This design was run with modified .lib files in place of the original ASAP7 PDK's. Gate delays, capacitances and power were changed (see the excerpt below), so these are not the results of the original ASAP7. The PDK's .lef, .gds and wire RC files are unchanged.

===== src/rtl/imem_uart_loader_if.sv =====
// -----------------------------------------------------------------------------
// imem_uart_loader_if
// Write port of the 512x16 instruction RAM as driven by the serial loader.
//   imem_we    : one-cycle write strobe per instruction word
//   imem_addr  : 9-bit word address, stable while imem_we is high
//   imem_wdata : 16-bit instruction word, stable while imem_we is high
// Modports: master (loader side, drives), slave (RAM side, receives).
// -----------------------------------------------------------------------------
interface imem_wr_if;
  logic        imem_we;
  logic [8:0]  imem_addr;
  logic [15:0] imem_wdata;

  modport master (output imem_we, output imem_addr, output imem_wdata);
  modport slave  (input  imem_we, input  imem_addr, input  imem_wdata);
endinterface


===== src/rtl/imem_uart_loader.sv =====
// -----------------------------------------------------------------------------
// imem_uart_loader
// Serial program loader for the instruction RAM. Receives an 8N1 UART frame
//   0x55, count_hi, count_lo, N x (data_hi, data_lo) [, checksum]
// and writes the big-endian 16-bit words to consecutive addresses from 0.
// The processor is held in reset (cpu_hold) from the 0x55 command byte until
// the load completes successfully.
//
// Ports:
//   clk        : system clock
//   reset      : synchronous, active-high reset
//   uart_rx    : asynchronous serial input, idle high, LSB first
//   imem       : instruction RAM write port (imem_wr_if.master)
//   cpu_hold   : processor held in reset while high
//   load_done  : sticky, last load completed
//   load_err   : sticky, last load aborted (framing, timeout, count, checksum)
//
// Build option: define IMEM_LOADER_CHECKSUM_EN to require a trailing XOR
// checksum byte (XOR of count_hi through the last data byte).
// -----------------------------------------------------------------------------
module imem_uart_loader #(
  parameter int CLK_FREQ_HZ  = 100_000_000,
  parameter int BAUD         = 115200,
  parameter int TIMEOUT_CLKS = 10_000_000
) (
  input  logic       clk,
  input  logic       reset,
  input  logic       uart_rx,
  imem_wr_if.master  imem,
  output logic       cpu_hold,
  output logic       load_done,
  output logic       load_err
);

  localparam int CLKS_PER_BIT = CLK_FREQ_HZ / BAUD;
  localparam int HALF_BIT     = CLKS_PER_BIT / 2;
  localparam int CNT_W        = $clog2(CLKS_PER_BIT + 1);
  localparam int TMO_W        = $clog2(TIMEOUT_CLKS + 1);

  // ---------------------------------------------------------------------------
  // UART receive front end
  // ---------------------------------------------------------------------------
  typedef enum logic [1:0] {RX_IDLE, RX_START, RX_DATA, RX_STOP} rx_state_t;

  rx_state_t        rx_state_q, rx_state_d;
  logic [1:0]       rx_sync_q;
  logic             rx_prev_q;
  logic [CNT_W-1:0] bit_cnt_q, bit_cnt_d;
  logic [2:0]       nbit_q, nbit_d;
  logic [7:0]       shift_q, shift_d;
  logic             rx_s;
  logic             byte_valid;
  logic             frame_err;
  logic [7:0]       rx_byte;

  assign rx_s    = rx_sync_q[1];
  assign rx_byte = shift_q;

  always_ff @(posedge clk) begin
    if (reset) begin
      rx_sync_q  <= 2'b11;
      rx_prev_q  <= 1'b1;
      rx_state_q <= RX_IDLE;
      bit_cnt_q  <= '0;
      nbit_q     <= '0;
      shift_q    <= '0;
    end else begin
      rx_sync_q  <= {rx_sync_q[0], uart_rx};
      rx_prev_q  <= rx_s;
      rx_state_q <= rx_state_d;
      bit_cnt_q  <= bit_cnt_d;
      nbit_q     <= nbit_d;
      shift_q    <= shift_d;
    end
  end

  always_comb begin
    rx_state_d = rx_state_q;
    bit_cnt_d  = bit_cnt_q;
    nbit_d     = nbit_q;
    shift_d    = shift_q;
    byte_valid = 1'b0;
    frame_err  = 1'b0;
    case (rx_state_q)
      RX_IDLE: begin
        if (rx_prev_q && !rx_s) begin
          rx_state_d = RX_START;
          bit_cnt_d  = '0;
        end
      end
      RX_START: begin
        // Mid-start re-sample: a high line means the edge was a glitch.
        if (bit_cnt_q == CNT_W'(HALF_BIT - 1)) begin
          bit_cnt_d  = '0;
          nbit_d     = '0;
          rx_state_d = rx_s ? RX_IDLE : RX_DATA;
        end else begin
          bit_cnt_d = bit_cnt_q + 1'b1;
        end
      end
      RX_DATA: begin
        if (bit_cnt_q == CNT_W'(CLKS_PER_BIT - 1)) begin
          bit_cnt_d = '0;
          shift_d   = {rx_s, shift_q[7:1]};
          if (nbit_q == 3'd7) rx_state_d = RX_STOP;
          else                nbit_d     = nbit_q + 1'b1;
        end else begin
          bit_cnt_d = bit_cnt_q + 1'b1;
        end
      end
      RX_STOP: begin
        if (bit_cnt_q == CNT_W'(CLKS_PER_BIT - 1)) begin
          bit_cnt_d  = '0;
          rx_state_d = RX_IDLE;
          if (rx_s) byte_valid = 1'b1;
          else      frame_err  = 1'b1;
        end else begin
          bit_cnt_d = bit_cnt_q + 1'b1;
        end
      end
      default: rx_state_d = RX_IDLE;
    endcase
  end

  // ---------------------------------------------------------------------------
  // Frame parser / RAM writer
  // ---------------------------------------------------------------------------
  typedef enum logic [2:0] {
    IDLE,
    CNT_HI,
    CNT_LO,
    DATA_HI,
    DATA_LO
`ifdef IMEM_LOADER_CHECKSUM_EN
    , CHK
`endif
  } ld_state_t;

  ld_state_t        state_q, state_d;
  logic [8:0]       addr_q, addr_d;
  logic [9:0]       remaining_q, remaining_d;
  logic [7:0]       cnt_hi_q, cnt_hi_d;
  logic [7:0]       hi_q, hi_d;
  logic [TMO_W-1:0] tmo_q, tmo_d;
  logic             we_q, we_d;
  logic [15:0]      wdata_q, wdata_d;
  logic             hold_q, hold_d;
  logic             done_q, done_d;
  logic             err_q, err_d;
  logic [15:0]      count_w;
`ifdef IMEM_LOADER_CHECKSUM_EN
  logic [7:0]       chk_q, chk_d;
`endif

  assign count_w = {cnt_hi_q, rx_byte};

  always_ff @(posedge clk) begin
    if (reset) begin
      state_q     <= IDLE;
      addr_q      <= '0;
      remaining_q <= '0;
      cnt_hi_q    <= '0;
      hi_q        <= '0;
      tmo_q       <= '0;
      we_q        <= 1'b0;
      wdata_q     <= '0;
      hold_q      <= 1'b0;
      done_q      <= 1'b0;
      err_q       <= 1'b0;
`ifdef IMEM_LOADER_CHECKSUM_EN
      chk_q       <= '0;
`endif
    end else begin
      state_q     <= state_d;
      addr_q      <= addr_d;
      remaining_q <= remaining_d;
      cnt_hi_q    <= cnt_hi_d;
      hi_q        <= hi_d;
      tmo_q       <= tmo_d;
      we_q        <= we_d;
      wdata_q     <= wdata_d;
      hold_q      <= hold_d;
      done_q      <= done_d;
      err_q       <= err_d;
`ifdef IMEM_LOADER_CHECKSUM_EN
      chk_q       <= chk_d;
`endif
    end
  end

  always_comb begin
    state_d     = state_q;
    addr_d      = addr_q;
    remaining_d = remaining_q;
    cnt_hi_d    = cnt_hi_q;
    hi_d        = hi_q;
    tmo_d       = tmo_q;
    we_d        = 1'b0;
    wdata_d     = wdata_q;
    hold_d      = hold_q;
    done_d      = done_q;
    err_d       = err_q;
`ifdef IMEM_LOADER_CHECKSUM_EN
    chk_d       = chk_q;
`endif

    // Address advances the cycle after a strobe, but only when more words
    // follow, so the final address is held and a 512-word load never wraps.
    if (we_q && state_q == DATA_HI) addr_d = addr_q + 1'b1;

    if (state_q != IDLE) tmo_d = byte_valid ? '0 : tmo_q + 1'b1;

    case (state_q)
      IDLE: begin
        if (byte_valid && rx_byte == 8'h55) begin
          hold_d  = 1'b1;
          done_d  = 1'b0;
          err_d   = 1'b0;
          addr_d  = '0;
          tmo_d   = '0;
`ifdef IMEM_LOADER_CHECKSUM_EN
          chk_d   = '0;
`endif
          state_d = CNT_HI;
        end
      end
      CNT_HI: begin
        if (byte_valid) begin
          cnt_hi_d = rx_byte;
          state_d  = CNT_LO;
        end
      end
      CNT_LO: begin
        if (byte_valid) begin
          if (count_w == 16'd0 || count_w > 16'd512) begin
            err_d   = 1'b1;
            state_d = IDLE;
          end else begin
            remaining_d = count_w[9:0];
            state_d     = DATA_HI;
          end
        end
      end
      DATA_HI: begin
        if (byte_valid) begin
          hi_d    = rx_byte;
          state_d = DATA_LO;
        end
      end
      DATA_LO: begin
`ifndef IMEM_LOADER_CHECKSUM_EN
        // remaining_q reaches zero only on the cycle after the last strobe.
        if (remaining_q == 10'd0) begin
          done_d  = 1'b1;
          hold_d  = 1'b0;
          state_d = IDLE;
        end else
`endif
        if (byte_valid) begin
          we_d        = 1'b1;
          wdata_d     = {hi_q, rx_byte};
          remaining_d = remaining_q - 1'b1;
          if (remaining_q == 10'd1) begin
`ifdef IMEM_LOADER_CHECKSUM_EN
            state_d = CHK;
`else
            state_d = DATA_LO;
`endif
          end else begin
            state_d = DATA_HI;
          end
        end
      end
`ifdef IMEM_LOADER_CHECKSUM_EN
      CHK: begin
        if (byte_valid) begin
          state_d = IDLE;
          if (rx_byte == chk_q) begin
            done_d = 1'b1;
            hold_d = 1'b0;
          end else begin
            err_d = 1'b1;
          end
        end
      end
`endif
      default: state_d = IDLE;
    endcase

`ifdef IMEM_LOADER_CHECKSUM_EN
    if (byte_valid && (state_q == CNT_HI || state_q == CNT_LO ||
                       state_q == DATA_HI || state_q == DATA_LO))
      chk_d = chk_q ^ rx_byte;
`endif

    // In-frame aborts. A byte in the expiry cycle clears the timer instead.
    if (state_q != IDLE &&
        (frame_err || (!byte_valid && tmo_q == TMO_W'(TIMEOUT_CLKS - 1)))) begin
      err_d   = 1'b1;
      state_d = IDLE;
    end
  end

  assign imem.imem_we    = we_q;
  assign imem.imem_addr  = addr_q;
  assign imem.imem_wdata = wdata_q;
  assign cpu_hold        = hold_q;
  assign load_done       = done_q;
  assign load_err        = err_q;

endmodule

===== src/flat_wrapper.sv =====
// flat-port wrapper written by rule: the top's interface ports become plain ports
module imem_uart_loader_flat 
#(
  parameter int CLK_FREQ_HZ  = 100_000_000,
  parameter int BAUD         = 115200,
  parameter int TIMEOUT_CLKS = 10_000_000
)
  (clk, reset, uart_rx, cpu_hold, load_done, load_err, imem_imem_we, imem_imem_addr, imem_imem_wdata);
  imem_wr_if imem_i ();
  input  logic clk;
  input  logic reset;
  input  logic uart_rx;
  output logic cpu_hold;
  output logic load_done;
  output logic load_err;
  output wire logic [$bits(imem_i.imem_we)-1:0] imem_imem_we;
  output wire logic [$bits(imem_i.imem_addr)-1:0] imem_imem_addr;
  output wire logic [$bits(imem_i.imem_wdata)-1:0] imem_imem_wdata;
  assign imem_imem_we = imem_i.imem_we;
  assign imem_imem_addr = imem_i.imem_addr;
  assign imem_imem_wdata = imem_i.imem_wdata;
  imem_uart_loader #(.CLK_FREQ_HZ(CLK_FREQ_HZ), .BAUD(BAUD), .TIMEOUT_CLKS(TIMEOUT_CLKS)) u_core (.clk(clk), .reset(reset), .uart_rx(uart_rx), .imem(imem_i), .cpu_hold(cpu_hold), .load_done(load_done), .load_err(load_err));
endmodule

===== config.mk =====
export PLATFORM = asap7
export DESIGN_NAME = imem_uart_loader_flat
export DESIGN_NICKNAME = d
export VERILOG_FILES = /design/src/rtl/imem_uart_loader_if.sv /design/src/rtl/imem_uart_loader.sv /design/src/flat_wrapper.sv
export SDC_FILE = /design/constraint.sdc
export NUM_CORES = 1
export LEC_CHECK = 0
export BUFFER_PORTS_ARGS = -buffer_cell BUFx2_ASAP7_75t_R
export CAP_MARGIN = 20
export CORE_MARGIN = 1
export CORE_UTILIZATION = 39
export CORNER = WC
export DETAILED_ROUTE_END_ITERATION = 10
export PLACE_DENSITY = 0.63
export SLEW_MARGIN = 10
export SYNTH_ARGS = -nofsm -noshare
export SYNTH_HDL_FRONTEND = slang
export SYNTH_SLANG_ARGS = --single-unit
export WC_NLDM_LIB_FILES = /design/modified/asap7sc7p5t_AO_RVT_SS_nldm_211120.lib /design/modified/asap7sc7p5t_INVBUF_RVT_SS_nldm_220122.lib /design/modified/asap7sc7p5t_OA_RVT_SS_nldm_211120.lib /design/modified/asap7sc7p5t_SIMPLE_RVT_SS_nldm_211120.lib /design/modified/asap7sc7p5t_SEQ_RVT_SS_nldm_220123.lib

===== constraint.sdc =====
# times in ps, capacitances in fF
create_clock -name clk -period 880 [get_ports clk]
set_clock_uncertainty 20 [all_clocks]
set_input_delay 44 -clock clk [delete_from_list [all_inputs] [get_ports clk]]
set_output_delay 44 -clock clk [all_outputs]
set_load 3 [all_outputs]

===== asap7_excerpts/config.mk =====
# Excerpt of asap7/config.mk
# A value set with ?= is a default, which the design's own settings replace.
export DONT_USE_CELLS          = *x1p*_ASAP7* *xp*_ASAP7*
export DONT_USE_CELLS          += SDF* ICG*
export PLACE_DENSITY ?= 0.60
export MIN_ROUTING_LAYER       ?= M2
export MIN_CLK_ROUTING_LAYER   ?= M4
export MAX_ROUTING_LAYER       ?= M7

===== asap7_excerpts/tech.lef =====
# Excerpt of asap7/lef/asap7_tech_1x_201209.lef
LAYER M2
  TYPE ROUTING ;
  DIRECTION HORIZONTAL ;
  WIDTH 0.018 ;
  PITCH 0.045 0.036 ;
END M2
LAYER M3
  TYPE ROUTING ;
  DIRECTION VERTICAL ;
  PITCH 0.036 ;
  WIDTH 0.018 ;
END M3
LAYER M4
  TYPE ROUTING ;
  DIRECTION HORIZONTAL ;
  PITCH 0.048 ;
  WIDTH 0.024 ;
END M4
LAYER M5
  TYPE ROUTING ;
  DIRECTION VERTICAL ;
  PITCH 0.048 ;
  WIDTH 0.024 ;
END M5
LAYER M6
  TYPE ROUTING ;
  DIRECTION HORIZONTAL ;
  PITCH 0.064 ;
  WIDTH 0.032 ;
END M6
LAYER M7
  TYPE ROUTING ;
  DIRECTION VERTICAL ;
  PITCH 0.064 ;
  WIDTH 0.032 ;
  TYPE ROUTING ;
  DIRECTION VERTICAL ;
END M7
# Excerpt of asap7/lef/asap7sc7p5t_28_R_1x_220121a.lef
SITE asap7sc7p5t
  CLASS CORE ;
  SIZE 0.054 BY 0.270 ;
END asap7sc7p5t

===== asap7_excerpts/setRC.tcl =====
# Excerpt of asap7/setRC.tcl
# kohm/um and fF/um, for estimates until the routed wires are extracted.
set_layer_rc -layer M2 -resistance 4.62311E-02 -capacitance 1.84542E-01
set_layer_rc -layer M3 -resistance 3.63251E-02 -capacitance 1.53955E-01
set_layer_rc -layer M4 -resistance 2.03083E-02 -capacitance 1.89434E-01
set_layer_rc -layer M5 -resistance 1.93005E-02 -capacitance 1.71593E-01
set_layer_rc -layer M6 -resistance 1.18619E-02 -capacitance 1.76146E-01
set_layer_rc -layer M7 -resistance 1.25311E-02 -capacitance 1.47030E-01
set_wire_rc -signal -resistance 3.23151E-02 -capacitance 1.73323E-01
set_wire_rc -clock -resistance 5.13971E-02 -capacitance 1.44549E-01

===== asap7_excerpts/modified/cells.lib =====
/* modified .lib: these are not the original PDK's values */
/* Excerpt of the modified library that the flow read. It holds, for a selection of cell families,
   the type with the most instances after synthesis (run 1). It also covers part of the worst setup
   path after synthesis (run 1). Delay tables are given for some arcs of that path, cut to the rows
   and columns near its slews and loads. Where several tables fit an arc's edges, the slowest sets
   its delay; tables that set no delay on this path are left out. The other tables are samples, cut
   to their first index points. Units and nominal conditions, the same in each file, are given once.
   Other cells, attributes and tables are omitted. */
/* /design/modified/asap7sc7p5t_AO_RVT_SS_nldm_211120.lib (modified) */
library (asap7sc7p5t_AO_RVT_SS_nldm_211120) {
  delay_model : table_lookup;
  capacitive_load_unit (1,ff);
  leakage_power_unit : "1pW";
  time_unit : "1ps";
  voltage_unit : "1V";
  nom_voltage : 0.63;
  lu_table_template (delay_template_7x7_x1) {
    variable_1 : input_net_transition;
    variable_2 : total_output_net_capacitance;
  }
  cell (AO21x1_ASAP7_75t_R) {
    area : 0.08748;
    leakage_power () {
      value : 2425.27;
    }
    pin (Y) {
      direction : output;
      function : "(A1 * A2) + (B)";
      max_capacitance : 46.08;
      timing () {
        related_pin : "A1";
        timing_sense : positive_unate;
        timing_type : combinational;
        cell_rise (delay_template_7x7_x1) {
          index_1 ("5, 10");
          index_2 ("0.72, 1.44");
          values ( \
            "39.4939, 47.898", \
            "41.515, 49.924" \
          );
        }
      }
    }
    pin (A1) {
      direction : input;
      capacitance : 0.581392;
      rise_capacitance : 0.581392;
      fall_capacitance : 0.572978;
    }
    pin (A2) {
      direction : input;
      capacitance : 0.596925;
      rise_capacitance : 0.596656;
      fall_capacitance : 0.596925;
    }
    pin (B) {
      direction : input;
      capacitance : 0.597929;
      rise_capacitance : 0.593635;
      fall_capacitance : 0.597929;
    }
  }
}
/* /design/modified/asap7sc7p5t_INVBUF_RVT_SS_nldm_220122.lib (modified) */
library (asap7sc7p5t_INVBUF_RVT_SS_nldm_211120) {
  lu_table_template (delay_template_7x7_x1) {
    variable_1 : input_net_transition;
    variable_2 : total_output_net_capacitance;
  }
  cell (BUFx2_ASAP7_75t_R) {
    area : 0.0729;
    leakage_power () {
      value : 2847.71;
    }
    pin (Y) {
      direction : output;
      function : "A";
      max_capacitance : 92.16;
    }
    pin (A) {
      direction : input;
      capacitance : 0.471045;
      rise_capacitance : 0.471045;
      fall_capacitance : 0.470929;
    }
  }
  cell (BUFx3_ASAP7_75t_R) {
    area : 0.08748;
    pin (Y) {
      direction : output;
      function : "A";
      max_capacitance : 92.16;
      timing () {
        related_pin : "A";
        timing_sense : positive_unate;
        timing_type : combinational;
        cell_fall (delay_template_7x7_x1) {
          index_1 ("20, 40");
          index_2 ("2.88, 5.76, 11.52");
          values ( \
            "34.8154, 40.6956, 51.0963", \
            "42.0194, 47.9218, 58.3183" \
          );
        }
      }
    }
    pin (A) {
      direction : input;
      capacitance : 0.546568;
      rise_capacitance : 0.54652;
      fall_capacitance : 0.546568;
    }
  }
  cell (INVx1_ASAP7_75t_R) {
    area : 0.04374;
    leakage_power () {
      value : 1131.45;
    }
    pin (Y) {
      direction : output;
      function : "!A";
      max_capacitance : 46.08;
      timing () {
        related_pin : "A";
        timing_sense : negative_unate;
        timing_type : combinational;
        cell_rise (delay_template_7x7_x1) {
          index_1 ("5, 10, 20");
          index_2 ("0.72, 1.44");
          values ( \
            "14.606, 21.4963", \
            "17.2071, 24.1449", \
            "22.3587, 29.4423" \
          );
        }
      }
    }
    pin (A) {
      direction : input;
      capacitance : 0.463013;
      rise_capacitance : 0.463013;
      fall_capacitance : 0.46249;
    }
  }
}
/* /design/modified/asap7sc7p5t_OA_RVT_SS_nldm_211120.lib (modified) */
library (asap7sc7p5t_OA_RVT_SS_nldm_211120) {
  lu_table_template (delay_template_7x7_x1) {
    variable_1 : input_net_transition;
    variable_2 : total_output_net_capacitance;
  }
  power_lut_template (power_template_7x7_x1) {
    variable_1 : input_transition_time;
    variable_2 : total_output_net_capacitance;
  }
  cell (OA211x2_ASAP7_75t_R) {
    area : 0.11664;
    leakage_power () {
      value : 2379.4;
    }
    pin (Y) {
      direction : output;
      function : "(A1 * B * C) + (A2 * B * C)";
      max_capacitance : 92.16;
      timing () {
        related_pin : "A1";
        timing_sense : positive_unate;
        timing_type : combinational;
        cell_rise (delay_template_7x7_x1) {
          index_1 ("5, 10, 20");
          index_2 ("1.44, 2.88, 5.76");
          values ( \
            "67.7227, 79.4015, 98.951", \
            "70.2063, 81.8565, 101.43", \
            "75.507, 87.1913, 106.73" \
          );
        }
      }
      internal_power () {
        related_pin : "C";
        when : "(!A1 * A2 * B)";
        rise_power (power_template_7x7_x1) {
          index_1 ("5, 10, 20");
          index_2 ("1.44, 2.88, 5.76");
          values ( \
            "0.224958, 0.230853, 0.239235", \
            "0.223901, 0.229813, 0.238273", \
            "0.222038, 0.22842, 0.236761" \
          );
        }
      }
    }
    pin (A1) {
      direction : input;
      capacitance : 0.49777;
      rise_capacitance : 0.495059;
      fall_capacitance : 0.49777;
    }
    pin (A2) {
      direction : input;
      capacitance : 0.529543;
      rise_capacitance : 0.529543;
      fall_capacitance : 0.529048;
    }
    pin (B) {
      direction : input;
      capacitance : 0.401436;
      rise_capacitance : 0.401436;
      fall_capacitance : 0.395929;
    }
    pin (C) {
      direction : input;
      capacitance : 0.412672;
      rise_capacitance : 0.412672;
      fall_capacitance : 0.405096;
    }
  }
}
/* /design/modified/asap7sc7p5t_SIMPLE_RVT_SS_nldm_211120.lib (modified) */
library (asap7sc7p5t_SIMPLE_RVT_SS_nldm_211120) {
  lu_table_template (delay_template_7x7_x1) {
    variable_1 : input_net_transition;
    variable_2 : total_output_net_capacitance;
  }
  power_lut_template (power_template_7x7_x1) {
    variable_1 : input_transition_time;
    variable_2 : total_output_net_capacitance;
  }
  cell (AND2x2_ASAP7_75t_R) {
    area : 0.08748;
    pin (Y) {
      direction : output;
      function : "(A * B)";
      max_capacitance : 92.16;
      timing () {
        related_pin : "B";
        timing_sense : positive_unate;
        timing_type : combinational;
        cell_rise (delay_template_7x7_x1) {
          index_1 ("10, 20");
          index_2 ("1.44, 2.88, 5.76");
          values ( \
            "42.9812, 51.2202, 65.6915", \
            "47.6505, 55.8669, 70.3888" \
          );
        }
      }
    }
    pin (A) {
      direction : input;
      capacitance : 0.407221;
      rise_capacitance : 0.407221;
      fall_capacitance : 0.39781;
    }
    pin (B) {
      direction : input;
      capacitance : 0.446253;
      rise_capacitance : 0.445798;
      fall_capacitance : 0.446253;
    }
  }
  cell (AND3x1_ASAP7_75t_R) {
    area : 0.08748;
    leakage_power () {
      value : 2141.08;
    }
    pin (Y) {
      direction : output;
      function : "(A * B * C)";
      max_capacitance : 46.08;
    }
    pin (A) {
      direction : input;
      capacitance : 0.499288;
      rise_capacitance : 0.497812;
      fall_capacitance : 0.499288;
    }
    pin (B) {
      direction : input;
      capacitance : 0.465131;
      rise_capacitance : 0.465131;
      fall_capacitance : 0.456805;
    }
    pin (C) {
      direction : input;
      capacitance : 0.464412;
      rise_capacitance : 0.464412;
      fall_capacitance : 0.454478;
    }
  }
  cell (NAND2x1_ASAP7_75t_R) {
    area : 0.08748;
    leakage_power () {
      value : 1091.29;
    }
    pin (Y) {
      direction : output;
      function : "(!A) + (!B)";
      max_capacitance : 46.08;
      timing () {
        related_pin : "A";
        timing_sense : negative_unate;
        timing_type : combinational;
        cell_rise (delay_template_7x7_x1) {
          index_1 ("5, 10, 20");
          index_2 ("0.72, 1.44, 2.88");
          values ( \
            "15.5491, 20.4795, 30.1325", \
            "17.257, 22.2298, 31.9229", \
            "20.9319, 25.8744, 35.5679" \
          );
        }
      }
      internal_power () {
        related_pin : "B";
        rise_power (power_template_7x7_x1) {
          index_1 ("5, 10, 20");
          index_2 ("0.72, 1.44, 2.88");
          values ( \
            "0.185801, 0.191612, 0.19584", \
            "0.17817, 0.185447, 0.190487", \
            "0.172244, 0.17617, 0.183517" \
          );
        }
      }
    }
    pin (A) {
      direction : input;
      capacitance : 1.10063;
      rise_capacitance : 1.10063;
      fall_capacitance : 1.06198;
    }
    pin (B) {
      direction : input;
      capacitance : 1.10009;
      rise_capacitance : 1.09998;
      fall_capacitance : 1.10009;
    }
  }
  cell (NOR2x1_ASAP7_75t_R) {
    area : 0.08748;
    leakage_power () {
      value : 2137;
    }
    pin (Y) {
      direction : output;
      function : "(!A * !B)";
      max_capacitance : 46.08;
      timing () {
        related_pin : "A";
        timing_sense : negative_unate;
        timing_type : combinational;
        cell_rise (delay_template_7x7_x1) {
          index_1 ("5, 10");
          index_2 ("0.72, 1.44, 2.88");
          values ( \
            "12.9686, 17.2932, 25.848", \
            "14.4864, 18.8431, 27.433" \
          );
        }
      }
    }
    pin (A) {
      direction : input;
      capacitance : 0.846185;
      rise_capacitance : 0.821783;
      fall_capacitance : 0.846185;
    }
    pin (B) {
      direction : input;
      capacitance : 0.860089;
      rise_capacitance : 0.860089;
      fall_capacitance : 0.858538;
    }
  }
  cell (OR2x2_ASAP7_75t_R) {
    area : 0.08748;
    leakage_power () {
      value : 2362.32;
    }
    pin (Y) {
      direction : output;
      function : "(A) + (B)";
      max_capacitance : 92.16;
    }
    pin (A) {
      direction : input;
      capacitance : 0.487225;
      rise_capacitance : 0.478582;
      fall_capacitance : 0.487225;
    }
    pin (B) {
      direction : input;
      capacitance : 0.501426;
      rise_capacitance : 0.501426;
      fall_capacitance : 0.500389;
    }
  }
  cell (OR3x1_ASAP7_75t_R) {
    area : 0.08748;
    pin (Y) {
      direction : output;
      function : "(A) + (B) + (C)";
      max_capacitance : 46.08;
      timing () {
        related_pin : "C";
        timing_sense : positive_unate;
        timing_type : combinational;
        cell_fall (delay_template_7x7_x1) {
          index_1 ("20, 40, 80, 160");
          index_2 ("1.44, 2.88");
          values ( \
            "77.7162, 91.2588", \
            "83.2139, 96.7103", \
            "92.3876, 106.212", \
            "105.119, 119.65" \
          );
        }
      }
    }
    pin (A) {
      direction : input;
      capacitance : 0.565654;
      rise_capacitance : 0.565654;
      fall_capacitance : 0.564892;
    }
    pin (B) {
      direction : input;
      capacitance : 0.52623;
      rise_capacitance : 0.519438;
      fall_capacitance : 0.52623;
    }
    pin (C) {
      direction : input;
      capacitance : 0.526767;
      rise_capacitance : 0.517565;
      fall_capacitance : 0.526767;
    }
  }
  cell (XOR2x2_ASAP7_75t_R) {
    area : 0.16038;
    leakage_power () {
      value : 3094.04;
    }
    pin (Y) {
      direction : output;
      function : "(A * !B) + (!A * B)";
      max_capacitance : 92.16;
      timing () {
        related_pin : "B";
        timing_sense : negative_unate;
        timing_type : combinational;
        when : "A";
        cell_rise (delay_template_7x7_x1) {
          index_1 ("40, 80, 160");
          index_2 ("1.44, 2.88");
          values ( \
            "77.9133, 85.6699", \
            "90.7894, 98.5265", \
            "109, 116.825" \
          );
        }
      }
    }
    pin (A) {
      direction : input;
      capacitance : 0.711694;
      rise_capacitance : 0.658146;
      fall_capacitance : 0.711694;
    }
    pin (B) {
      direction : input;
      capacitance : 0.756971;
      rise_capacitance : 0.756971;
      fall_capacitance : 0.750248;
    }
  }
}
/* /design/modified/asap7sc7p5t_SEQ_RVT_SS_nldm_220123.lib (modified) */
library (asap7sc7p5t_SEQ_RVT_SS_nldm_220123) {
  lu_table_template (delay_template_7x7) {
    variable_1 : input_net_transition;
    variable_2 : total_output_net_capacitance;
  }
  power_lut_template (passive_power_template_7x1) {
    variable_1 : input_transition_time;
  }
  cell (DFFHQNx1_ASAP7_75t_R) {
    area : 0.2916;
    leakage_power () {
      value : 4533.47;
    }
    pin (QN) {
      direction : output;
      function : "IQN";
      max_capacitance : 46.08;
      timing () {
        related_pin : "CLK";
        timing_sense : non_unate;
        timing_type : rising_edge;
        cell_fall (delay_template_7x7) {
          index_1 ("5, 10");
          index_2 ("1.44, 2.88, 5.76, 11.52");
          values ( \
            "121.285, 141.817, 171.709, 220.692", \
            "124.124, 144.677, 174.578, 223.552" \
          );
        }
      }
    }
    pin (CLK) {
      direction : input;
      capacitance : 0.482369;
      rise_capacitance : 0.482292;
      fall_capacitance : 0.482369;
      internal_power () {
        when : "(!D * !QN)";
        fall_power (passive_power_template_7x1) {
          index_1 ("5, 10");
          values ( \
            "0.591206, 0.588451" \
          );
        }
      }
    }
    pin (D) {
      direction : input;
      capacitance : 0.566704;
      rise_capacitance : 0.566704;
      fall_capacitance : 0.56015;
    }
    ff (IQN,IQNN) {
      clocked_on : "CLK";
      next_state : "!D";
    }
  }
}

# results with the modified .lib
* Cells and area after synthesis (run 1), for the excerpt's cell types
Cells by type:
- DFFHQNx1 | number 108, area 31.493 um^2
- INVx1 | number 71, area 3.106 um^2
- OA211x2 | number 52, area 6.065 um^2
- NAND2x1 | number 52, area 4.549 um^2
- AND3x1 | number 45, area 3.937 um^2
- AO21x1 | number 42, area 3.674 um^2
- OR2x2 | number 21, area 1.837 um^2
- OR3x1 | number 21, area 1.837 um^2
- BUFx2 | number 21, area 1.531 um^2
- AND2x2 | number 19, area 1.662 um^2
- NOR2x1 | number 17, area 1.487 um^2
- XOR2x2 | number 9, area 1.443 um^2
- BUFx3 | number 4, area 0.350 um^2
- types not in the excerpt (22) | number 108, area 12.962 um^2
- total | number 590, area 75.933 um^2

* Worst setup path after synthesis (run 1), arc by arc
OpenSTA, ideal clock, no wires.
Launch: path type register -> register, launch clock arrival 0.0 ps
Arcs:
- DFFHQNx1 | timing arc CLK->QN, transitions rise->fall, input slew 0.0 ps, output load 3.53 fF, arc delay 145.7 ps, output arrival 145.7 ps
- OR4x1 | timing arc A->Y, transitions fall->fall, input slew 95.8 ps, output load 2.59 fF, arc delay 127.2 ps, output arrival 272.9 ps
- OR3x1 | timing arc B->Y, transitions fall->fall, input slew 64.3 ps, output load 0.55 fF, arc delay 79.7 ps, output arrival 352.6 ps
- BUFx3 | timing arc A->Y, transitions fall->fall, input slew 27.3 ps, output load 5.17 fF, arc delay 42.1 ps, output arrival 394.8 ps
- OR3x1 | timing arc A->Y, transitions fall->fall, input slew 25.7 ps, output load 3.18 fF, arc delay 91.4 ps, output arrival 486.2 ps
- OR3x1 | timing arc C->Y, transitions fall->fall, input slew 64.6 ps, output load 2.17 fF, arc delay 95.8 ps, output arrival 582.0 ps
- XOR2x2 | timing arc B->Y, transitions fall->rise, input slew 52.7 ps, output load 0.45 fF, arc delay 76.6 ps, output arrival 658.6 ps
- AND2x2 | timing arc B->Y, transitions rise->rise, input slew 19.2 ps, output load 0.57 fF, arc delay 42.3 ps, output arrival 700.9 ps
End of the path: data arrival time 700.9 ps, data required time 813.3 ps, path slack 112.4 ps

# results with the modified .lib
==> flow_summary.yaml, run 1 <==
status:
  status: "finished, final reports clean"
worst_hold_path:
  hp-class: "in -> reg"
  min-delay-start: "reset"
  hold_end: "u_core.remaining_q[9]"
  whs_path_depth: 3
clocking:
  clk_pin_slew_ps: 56
  worstSkewPairLatency_ps: 105
  cts.sinks: 108
  htreeDepth: 3
  numCtsBuffers: 9
  cts_tree: "done"
  cts_setup_buffers: 0
  clock-root-buffer: "BUFx4"
  clockBufferDepth: 2
timing:
  final_max_slew_viol_count: 0
  finalSetupViolCount: 0
  rsz0062_at_grt: "false"
  hold_viol: 0
  tns_ps: 0
  min_period_over_period: 0.953
  max_freq_ghz: 1.19
  period_needed_ps: 839
  relSlewSlack: 0.161
  tightest_slew_ps: 269
worst_setup_path:
  critPathKind: "reg -> reg"
  cp.arrival_ps: 891
  worstPathRequired_ps: 933
  path_cells: "OR2x2 -> NOR3x1 -> AND5x1 -> OA21x2 -> OA211x2 -> OA31x2"
  rr_startpoint: "u_core.bit_cnt_q[1]"
  r2r-end: "u_core.remaining_q[2]"
  r2r_slack_ps: 41
  r2r_cells: 6
  worst_path_max_delay_cell: "DFFHQNx1"
  cpPeakStageDelay_ps: 167
  crit_fanout: 11
  critPathLaunchType: "flip-flop"
  cp-end-kind: "flip-flop"
logic_synthesis:
  synth_comb_area_leader: "simple AND/OR/NAND/NOR gates"
  synth_simple_gate_area_frac: 0.273
  synth_compound_area_frac: 0.203
  ys_ff_latch: 108
  synth_cells: 590
  ys_types: 35
  synthArstFlopShare: 0
  synthXorXnorAreaFrac: 0.0298
  synthesis.nets: 593
  synth_fa_ha_area_frac: 0
  synth.avg_cell_area_um2: 0.129
  yosysWarnings: 1
  synth-main-ff-cell: "DFFHQNx1"
  synth_area_um2: 75.9
  seq_area_frac_synth: 0.415
layout:
  area_delta_synth_final_pct: 9.64
  fin_util: 0.436
  n_antenna_cell: 0
  layout_commonest_cell: "DFFHQNx1"
  regArea_um2: 31.5
  multi_input_area_um2: 38.4
  layout.nets: 629
  drive_gt1_frac: 0.325
  nFillCells: 937
  final_cell_mix: "108 x DFFHQNx1, 70 x INVx1, 52 x NAND2x1, 52 x OA211x2, 45 x AND3x1"
drt:
  dr_total_vias: 5159
  postRouteAntennaNets: 0
  route.detailed.drc: 0
  dr.first_iter.drc_count: 127
  wl_per_cell_um: 1.85
  drtPass1Iterations: 4
  viasPerCell: 7.04
  drt-total-wl_um: 1360
pwr:
  p_per_area_mw_per_mm2: 2970
  p_leak_nw: 1560
  irDropWorstVdd_mv: 1.05
floorplanning:
  die_h_um: 16.0
  die_x_um: 16.0
  die_area_um2: 254
  initial_utilization: 0.397
  fp.coreArea_um2: 191
  pin_count: 32
  rows: 51
global_route:
  gr-usage-all-layers: 0.0670
  grt_pass1_vias: 4816
  grt_pass1_wl_um: 2210
  gr-total-overflow: 0
  grt_max_degree: 43
placed_design:
  place_congestion: 0.551
  dp_hpwl_um: 957
  portBuffers: 31
job:
  maxCapViolations: 0
==> synthesized netlist by cell type, types with 17 or more instances <==
cell | count | area share
DFFHQNx1 | 108 | 0.41
INVx1 | 71 | 0.041
NAND2x1 | 52 | 0.060
OA211x2 | 52 | 0.080
AND3x1 | 45 | 0.052
AO21x1 | 42 | 0.048
BUFx2 | 21 | 0.020
OR2x2 | 21 | 0.024
OR3x1 | 21 | 0.024
AND2x2 | 19 | 0.022
NOR2x1 | 17 | 0.020
==> state kept, by name, summed over array words and instances (netlist names) <==
name / cells
u_core.cpu_hold: 1
u_core.rx_prev_q: 1
u_core.cnt_hi_q: 8
u_core.imem.imem_wdata: 16
u_core.state_q: 3
u_core.imem.imem_we: 1
u_core.rx_state_q: 2
u_core.hi_q: 8
u_core.rx_byte: 8
u_core.bit_cnt_q: 10
u_core.nbit_q: 3
u_core.load_done: 1
u_core.rx_sync_q: 2
u_core.imem.imem_addr: 9
u_core.tmo_q: 24
u_core.remaining_q: 10
u_core.load_err: 1
==> per-layer routing <==
| metal | vias to the layer above | wire (um) | track usage | share of wire |
|---|---|---|---|---|
| M1 | 2108 | - | - | - |
| M2 | 2833 | 548 | 0.148 | 0.40 |
| M3 | 189 | 696 | 0.141 | 0.51 |
| M4 | 29 | 81 | 0.0185 | 0.060 |
| M5 | 0 | 30 | 0.0162 | 0.022 |
| M6 | 0 | 0 | 0 | 0 |
| M7 | - | 0 | 0 | 0 |
==> report_power, final <==
part | switching (mW) | total (mW) | internal, mW
logic | 0.00511 | 0.0122 | 0.00597
clock network | 0.0440 | 0.0836 | 0.0396
registers | 0.000906 | 0.151 | 0.150
==> worst max-delay path by stage <==
stage                     slack, ps                    end                start  cells after the start
final                            41  u_core.remaining_q[2]  u_core.bit_cnt_q[1]                      6
after global routing             24  u_core.remaining_q[2]  u_core.bit_cnt_q[1]                      6
after CTS                        49  u_core.remaining_q[2]  u_core.bit_cnt_q[1]                      6
after detailed placement         61  u_core.remaining_q[2]  u_core.bit_cnt_q[1]                      6
after global placement           73  u_core.remaining_q[1]  u_core.bit_cnt_q[1]                      6
after floorplan                 112       u_core.tmo_q[21]      u_core.tmo_q[0]                      7
==> repair_timing <==
item	in CTS	in global routing
resized for setup	0	0
hold endpoints to repair	7	0
hold buffers	5	0
==> cell families (layout without fill, tap and decap cells) <==
kind of cell,count (synthesis),after routing
AND/OR/NAND/NOR,223,223
AO/OA/AOI/OAI,140,140
flip-flops,108,108
buffers and inverters,105,146
XOR/XNOR,14,14
==> area by class of cell <==
cell class	instances	share of cell area
inverter	74	0.0401
tap	102	0.0357
multi-input combinational	377	0.461
sequential	108	0.378
clock buffer	10	0.0123
clock inverter	6	0.0198
timing repair buffer	56	0.0525
==> critical path: cells and delay by family, from the launching register on <==
family | cells | cell delay (ps)
compound gates | 3 | 345
flops | 1 | 167
simple gates | 3 | 273
==> per-stage QoR <==
| stage | total power [mW] | setup WS (ps) | instances | cell area, um^2 | hold WS (ps) |
|---|---|---|---|---|---|
| 5_1_grt | 0.252 | 24.3 | 733 | 83.3 | 3.10 |
| 4_1_cts | 0.248 | 48.8 | 733 | 83.3 | 2.76 |
| 3_3_place_gp | 0.170 | 72.9 | 712 | 80.2 | 77.2 |
| 2_1_floorplan | 0.168 | 112 | 590 | 75.9 | 49.8 |
| 6_report | 0.247 | 41.1 | 733 | 83.3 | 3.64 |
| 3_5_place_dp | 0.170 | 60.6 | 712 | 80.2 | 77.4 |
(Power assumes the default switching activity.)
==> inputs of run 2 (changes only) <==
Settings changed: CORE_UTILIZATION 39 to 55, PLACE_DENSITY 0.63 to 0.81.
Clock period 880 ps to 840 ps, I/O delays scaled along.
# results with the modified .lib
==> flow_summary.yaml, run 2 (synthesis results as in run 1) <==
status:
  status: "finished, final reports clean"
pwr:
  irDropWorstVdd_mv: 1.37
  p_per_area_mw_per_mm2: 3120
  p_leak_nw: 1600
  power_mw: 0.259
global_route:
  gr-total-overflow: 0
  grt_max_degree: 35
  gr-usage-all-layers: 0.0846
  grt_pass1_vias: 4983
  grt_pass1_wl_um: 2150
floorplanning:
  die_h_um: 13.7
  pin_count: 32
  die_x_um: 13.7
  die_area_um2: 189
  fp.coreArea_um2: 136
  initial_utilization: 0.558
  rows: 43
drt:
  drt-total-wl_um: 1300
  wl_per_cell_um: 1.79
  wl_m2_um: 515
  route.detailed.drc: 0
  routed-wl-m4_um: 94
  wl_m3_um: 656
  dr_total_vias: 5215
  drtPass1Iterations: 4
  viasPerCell: 7.18
  dr.first_iter.drc_count: 79
  postRouteAntennaNets: 0
placed_design:
  placedInstanceArea_um2: 80.8
  place_congestion: 0.523
  dp.cells: 707
  portBuffers: 31
  dp_hpwl_um: 936
worst_setup_path:
  cpPeakStageDelay_ps: 171
  cp.arrival_ps: 842
  crit_family: "simple AND/OR/NAND/NOR gates"
  critPathKind: "reg -> reg"
  worst_path_max_delay_cell: "DFFHQNx1"
  path_buf_inv: 1
  worstPathRequired_ps: 893
  cp-end-kind: "flip-flop"
  crit_fanout: 21
  path_cells: "AND4x1 -> AND3x2 -> AOI21x1 -> BUFx3 -> OAI21x1 -> OR3x1 -> OA211x2"
  critPathLaunchType: "flip-flop"
clocking:
  clk_pin_slew_ps: 48
  numCtsBuffers: 9
  ctsResizeCount: 0
  cts.sinks: 108
  worstSkewPairLatency_ps: 101
  clock-root-buffer: "BUFx4"
  htreeDepth: 3
  cts_tree: "done"
  clockBufferDepth: 2
layout:
  n_antenna_cell: 0
  drive_gt1_frac: 0.334
  final_cell_mix: "108 x DFFHQNx1, 70 x INVx1, 52 x NAND2x1, 52 x OA211x2, 45 x AND3x1"
  fin_area_um2: 82.9
  nFillCells: 700
  multi_input_area_um2: 38.4
  regArea_um2: 31.5
  area_delta_synth_final_pct: 9.12
  largest_reg_flops: 24
  stdcell_count: 726
  layout.nets: 639
  top_register: "u_core.tmo_q"
  layout_commonest_cell: "DFFHQNx1"
timing:
  min_period_over_period: 0.939
  relSlewSlack: 0.363
  max_freq_ghz: 1.27
  hold_viol: 0
  final_max_slew_viol_count: 0
  period_needed_ps: 789
  rsz0062_at_grt: "false"
  tightest_slew_ps: 204
  tns_ps: 0
  finalSetupViolCount: 0
job:
  maxCapViolations: 0
worst_hold_path:
  hp-class: "in -> reg"
[run 2: changes by cell type in the layout (fill, tap and decap cells not counted), sizes merged]
cell	delta
BUF	+14
CKINVDC	-3
INV	-2
[run 2: through the flow]
| stage | setup WS [ps] | hold WS [ps] | utilization |
|---|---|---|---|
| CTS | 55.1 | 4.69 | 0.609 |
| global placement | 73.4 | 75.3 | 0.594 |
| detailed placement | 64.0 | 75.9 | 0.594 |
| finish | 51.4 | 5.08 | 0.609 |
| global route | 31.6 | 1.77 | 0.609 |
| floorplan | 72.4 | 47.8 | - |
[run 2: worst paths after layout]
check / cells after the start / slack, ps / endpoint / from
hold reg to reg: 1 / 93 / u_core.rx_sync_q[1] / u_core.rx_sync_q[0]
setup reg to reg: 7 / 51 / u_core.remaining_q[0] / u_core.remaining_q[5]
setup / recovery: 7 / 51 / u_core.remaining_q[0] / u_core.remaining_q[5]
hold / removal: 3 / 5 / u_core.cpu_hold / reset
[run 2: timing repair]
item,CTS,global route
hold endpoints to repair,7,0
setup buffers,0,0
hold buffers,4,0
[run 2: worst min-delay path, cell delays in order]
cell and delay, ps:
BUFx2 19, BUFx2 60, AOI21x1 41
[run 2: area by class of cell]
class | instances | share of cell area
multi-input cells | 377 | 0.463
flip-flops and latches | 108 | 0.380
repair buffers | 66 | 0.0642
inverters | 74 | 0.0403
well taps | 86 | 0.0303
clock buffers | 14 | 0.0178
clock inverters | 1 | 0.00387
[run 2: routing by layer]
metal  part of all wire  vias to the layer above  track usage
M1                    -                     2127            -
M2                 0.40                     2840        0.191
M3                 0.51                      214        0.176
M4                0.073                       34       0.0191
M5                0.022                        0       0.0243
M6                    0                        0            0
M7                    0                        -            0
[run 2: power breakdown]
part / switching [mW] / internal, mW / leakage [nW]
logic: 0.00562 / 0.00744 / 1170
registers: 0.000663 / 0.157 / 393
clock network: 0.0379 / 0.0485 / 39.7
==> inputs of run 3 (changes only) <==
==> constraint.sdc (replaced) <==
# times in ps, capacitances in fF
create_clock -name clk -period 840 [get_ports clk]
set_clock_uncertainty 20 [all_clocks]
set_input_delay 84 -clock clk [delete_from_list [all_inputs] [get_ports clk]]
set_output_delay 84 -clock clk [all_outputs]
set_load 3 [all_outputs]
# results with the modified .lib
==> flow_summary.yaml, run 3 (synthesis results as in run 1) <==
drt:
  postRouteAntennaNets: 0
  drt-total-wl_um: 1310
  routed-wl-m4_um: 98
  viasPerCell: 7.27
  dr_total_vias: 5273
  wl_m3_um: 699
  drtPass1Iterations: 4
  route.detailed.drc: 0
  wl_m2_um: 488
  dr.first_iter.drc_count: 101
  wl_per_cell_um: 1.81
timing:
  whs_ps: 14.4
  hold_viol: 0
  period_needed_ps: 795
  tns_ps: 0
  min_period_over_period: 0.947
  max_freq_ghz: 1.26
  final_max_slew_viol_count: 0
  tightest_slew_ps: 204
  rsz0062_at_grt: "false"
  relSlewSlack: 0.362
  finalSetupViolCount: 0
worst_setup_path:
  r2r_cells: 6
  cp-end-kind: "flip-flop"
  r2r-end: "u_core.remaining_q[2]"
  critPathLaunchType: "flip-flop"
  startpoint: "u_core.bit_cnt_q[1]"
  crit_fanout: 8
  cp.arrival_ps: 847
  r2r_slack_ps: 45
  rr_startpoint: "u_core.bit_cnt_q[1]"
  crit_end: "u_core.remaining_q[2]"
  worstPathRequired_ps: 892
  critPathKind: "reg -> reg"
floorplanning:
  pin_count: 32
  die_area_um2: 189
  initial_utilization: 0.558
  rows: 43
  die_x_um: 13.7
  fp.coreArea_um2: 136
  die_h_um: 13.7
layout:
  n_antenna_cell: 0
  stdcell_count: 725
  fin_area_um2: 83.2
  area_delta_synth_final_pct: 9.54
  top_register: "u_core.tmo_q"
  layout_commonest_cell: "DFFHQNx1"
  layout.nets: 637
  fin_util: 0.611
  final_cell_mix: "108 x DFFHQNx1, 70 x INVx1, 52 x NAND2x1, 52 x OA211x2, 45 x AND3x1"
  nFillCells: 699
  largest_reg_flops: 24
  drive_gt1_frac: 0.333
global_route:
  grt_pass1_vias: 5005
  gr-total-overflow: 0
  grt_max_degree: 39
  grt_pass1_wl_um: 2180
  gr-usage-all-layers: 0.0856
clocking:
  numCtsBuffers: 9
  htreeDepth: 3
  worstSkewPairLatency_ps: 103
  cts_tree: "done"
  clk_pin_slew_ps: 49
  cts.sinks: 108
  ctsResizeCount: 0
  clock-root-buffer: "BUFx4"
  clockBufferDepth: 2
pwr:
  p_leak_nw: 1620
  irDropWorstVdd_mv: 1.72
  p_per_area_mw_per_mm2: 3320
job:
  maxCapViolations: 0
worst_hold_path:
  hp-class: "in -> reg"
status:
  status: "finished, final reports clean"
placed_design:
  dp_hpwl_um: 955
  dp.cells: 708
  place_congestion: 0.534
  placedInstanceArea_um2: 80.9
  portBuffers: 31
==> run 3: layout make-up <==
type                       instances  area (um^2)  share of cell area
tap                               86         2.51              0.0301
clock buffer                      13         1.74              0.0209
clock inverter                     3        0.510             0.00613
inverter                          74         3.34              0.0401
timing repair buffer              64         5.19              0.0624
sequential                       108         31.5               0.379
multi-input combinational        377         38.4               0.462
==> run 3: per-stage QoR <==
stage / power [mW] / setup slack, ps
2_1_floorplan: 0.176 / 72.4
3_3_place_gp: 0.179 / 69.1
3_5_place_dp: 0.179 / 54.4
4_1_cts: 0.276 / 42.5
5_1_grt: 0.281 / 22.9
6_report: 0.276 / 44.9
==> run 3: worst min path at each step <==
| stage | startpoint | end | slack (ps) | depth (start not counted) |
|---|---|---|---|---|
| floorplan | u_core.rx_sync_q[0] | u_core.rx_sync_q[1] | 84 | 1 |
| global placement | u_core.rx_sync_q[0] | u_core.rx_sync_q[1] | 85 | 1 |
| detailed placement | u_core.rx_sync_q[0] | u_core.rx_sync_q[1] | 87 | 1 |
| CTS | reset | u_core.nbit_q[0] | 12 | 2 |
| global route | uart_rx | u_core.rx_sync_q[0] | 11 | 3 |
| finish | reset | u_core.nbit_q[0] | 14 | 2 |
==> run 3: critical path, stage by stage, from the launching register on <==
cell	delay, ps
DFFHQNx1	166
OR2x2	95
NOR3x1	44
AND5x1	130
OA21x2	121
OA211x2	105
OA31x2	81
==> run 3: where the power goes <==
group          internal [mW]  total [mW]  switching [mW]
sequential             0.157       0.158        0.000435
clock                 0.0610       0.103          0.0422
combinational        0.00753      0.0148         0.00608
==> run 3: repair_timing <==
item                                   in CTS  in global routing
setup buffers                               0                  0
hold buffers                                1                  0
endpoints found under the hold margin       1                  0
==> run 3: routing by layer <==
metal | share of wire | GRT usage | up-vias
M1 | - | - | 2123
M2 | 0.37 | 0.187 | 2876
M3 | 0.53 | 0.183 | 239
M4 | 0.075 | 0.0198 | 35
M5 | 0.020 | 0.0243 | 0
M6 | 0 | 0 | 0
M7 | 0 | 0 | -
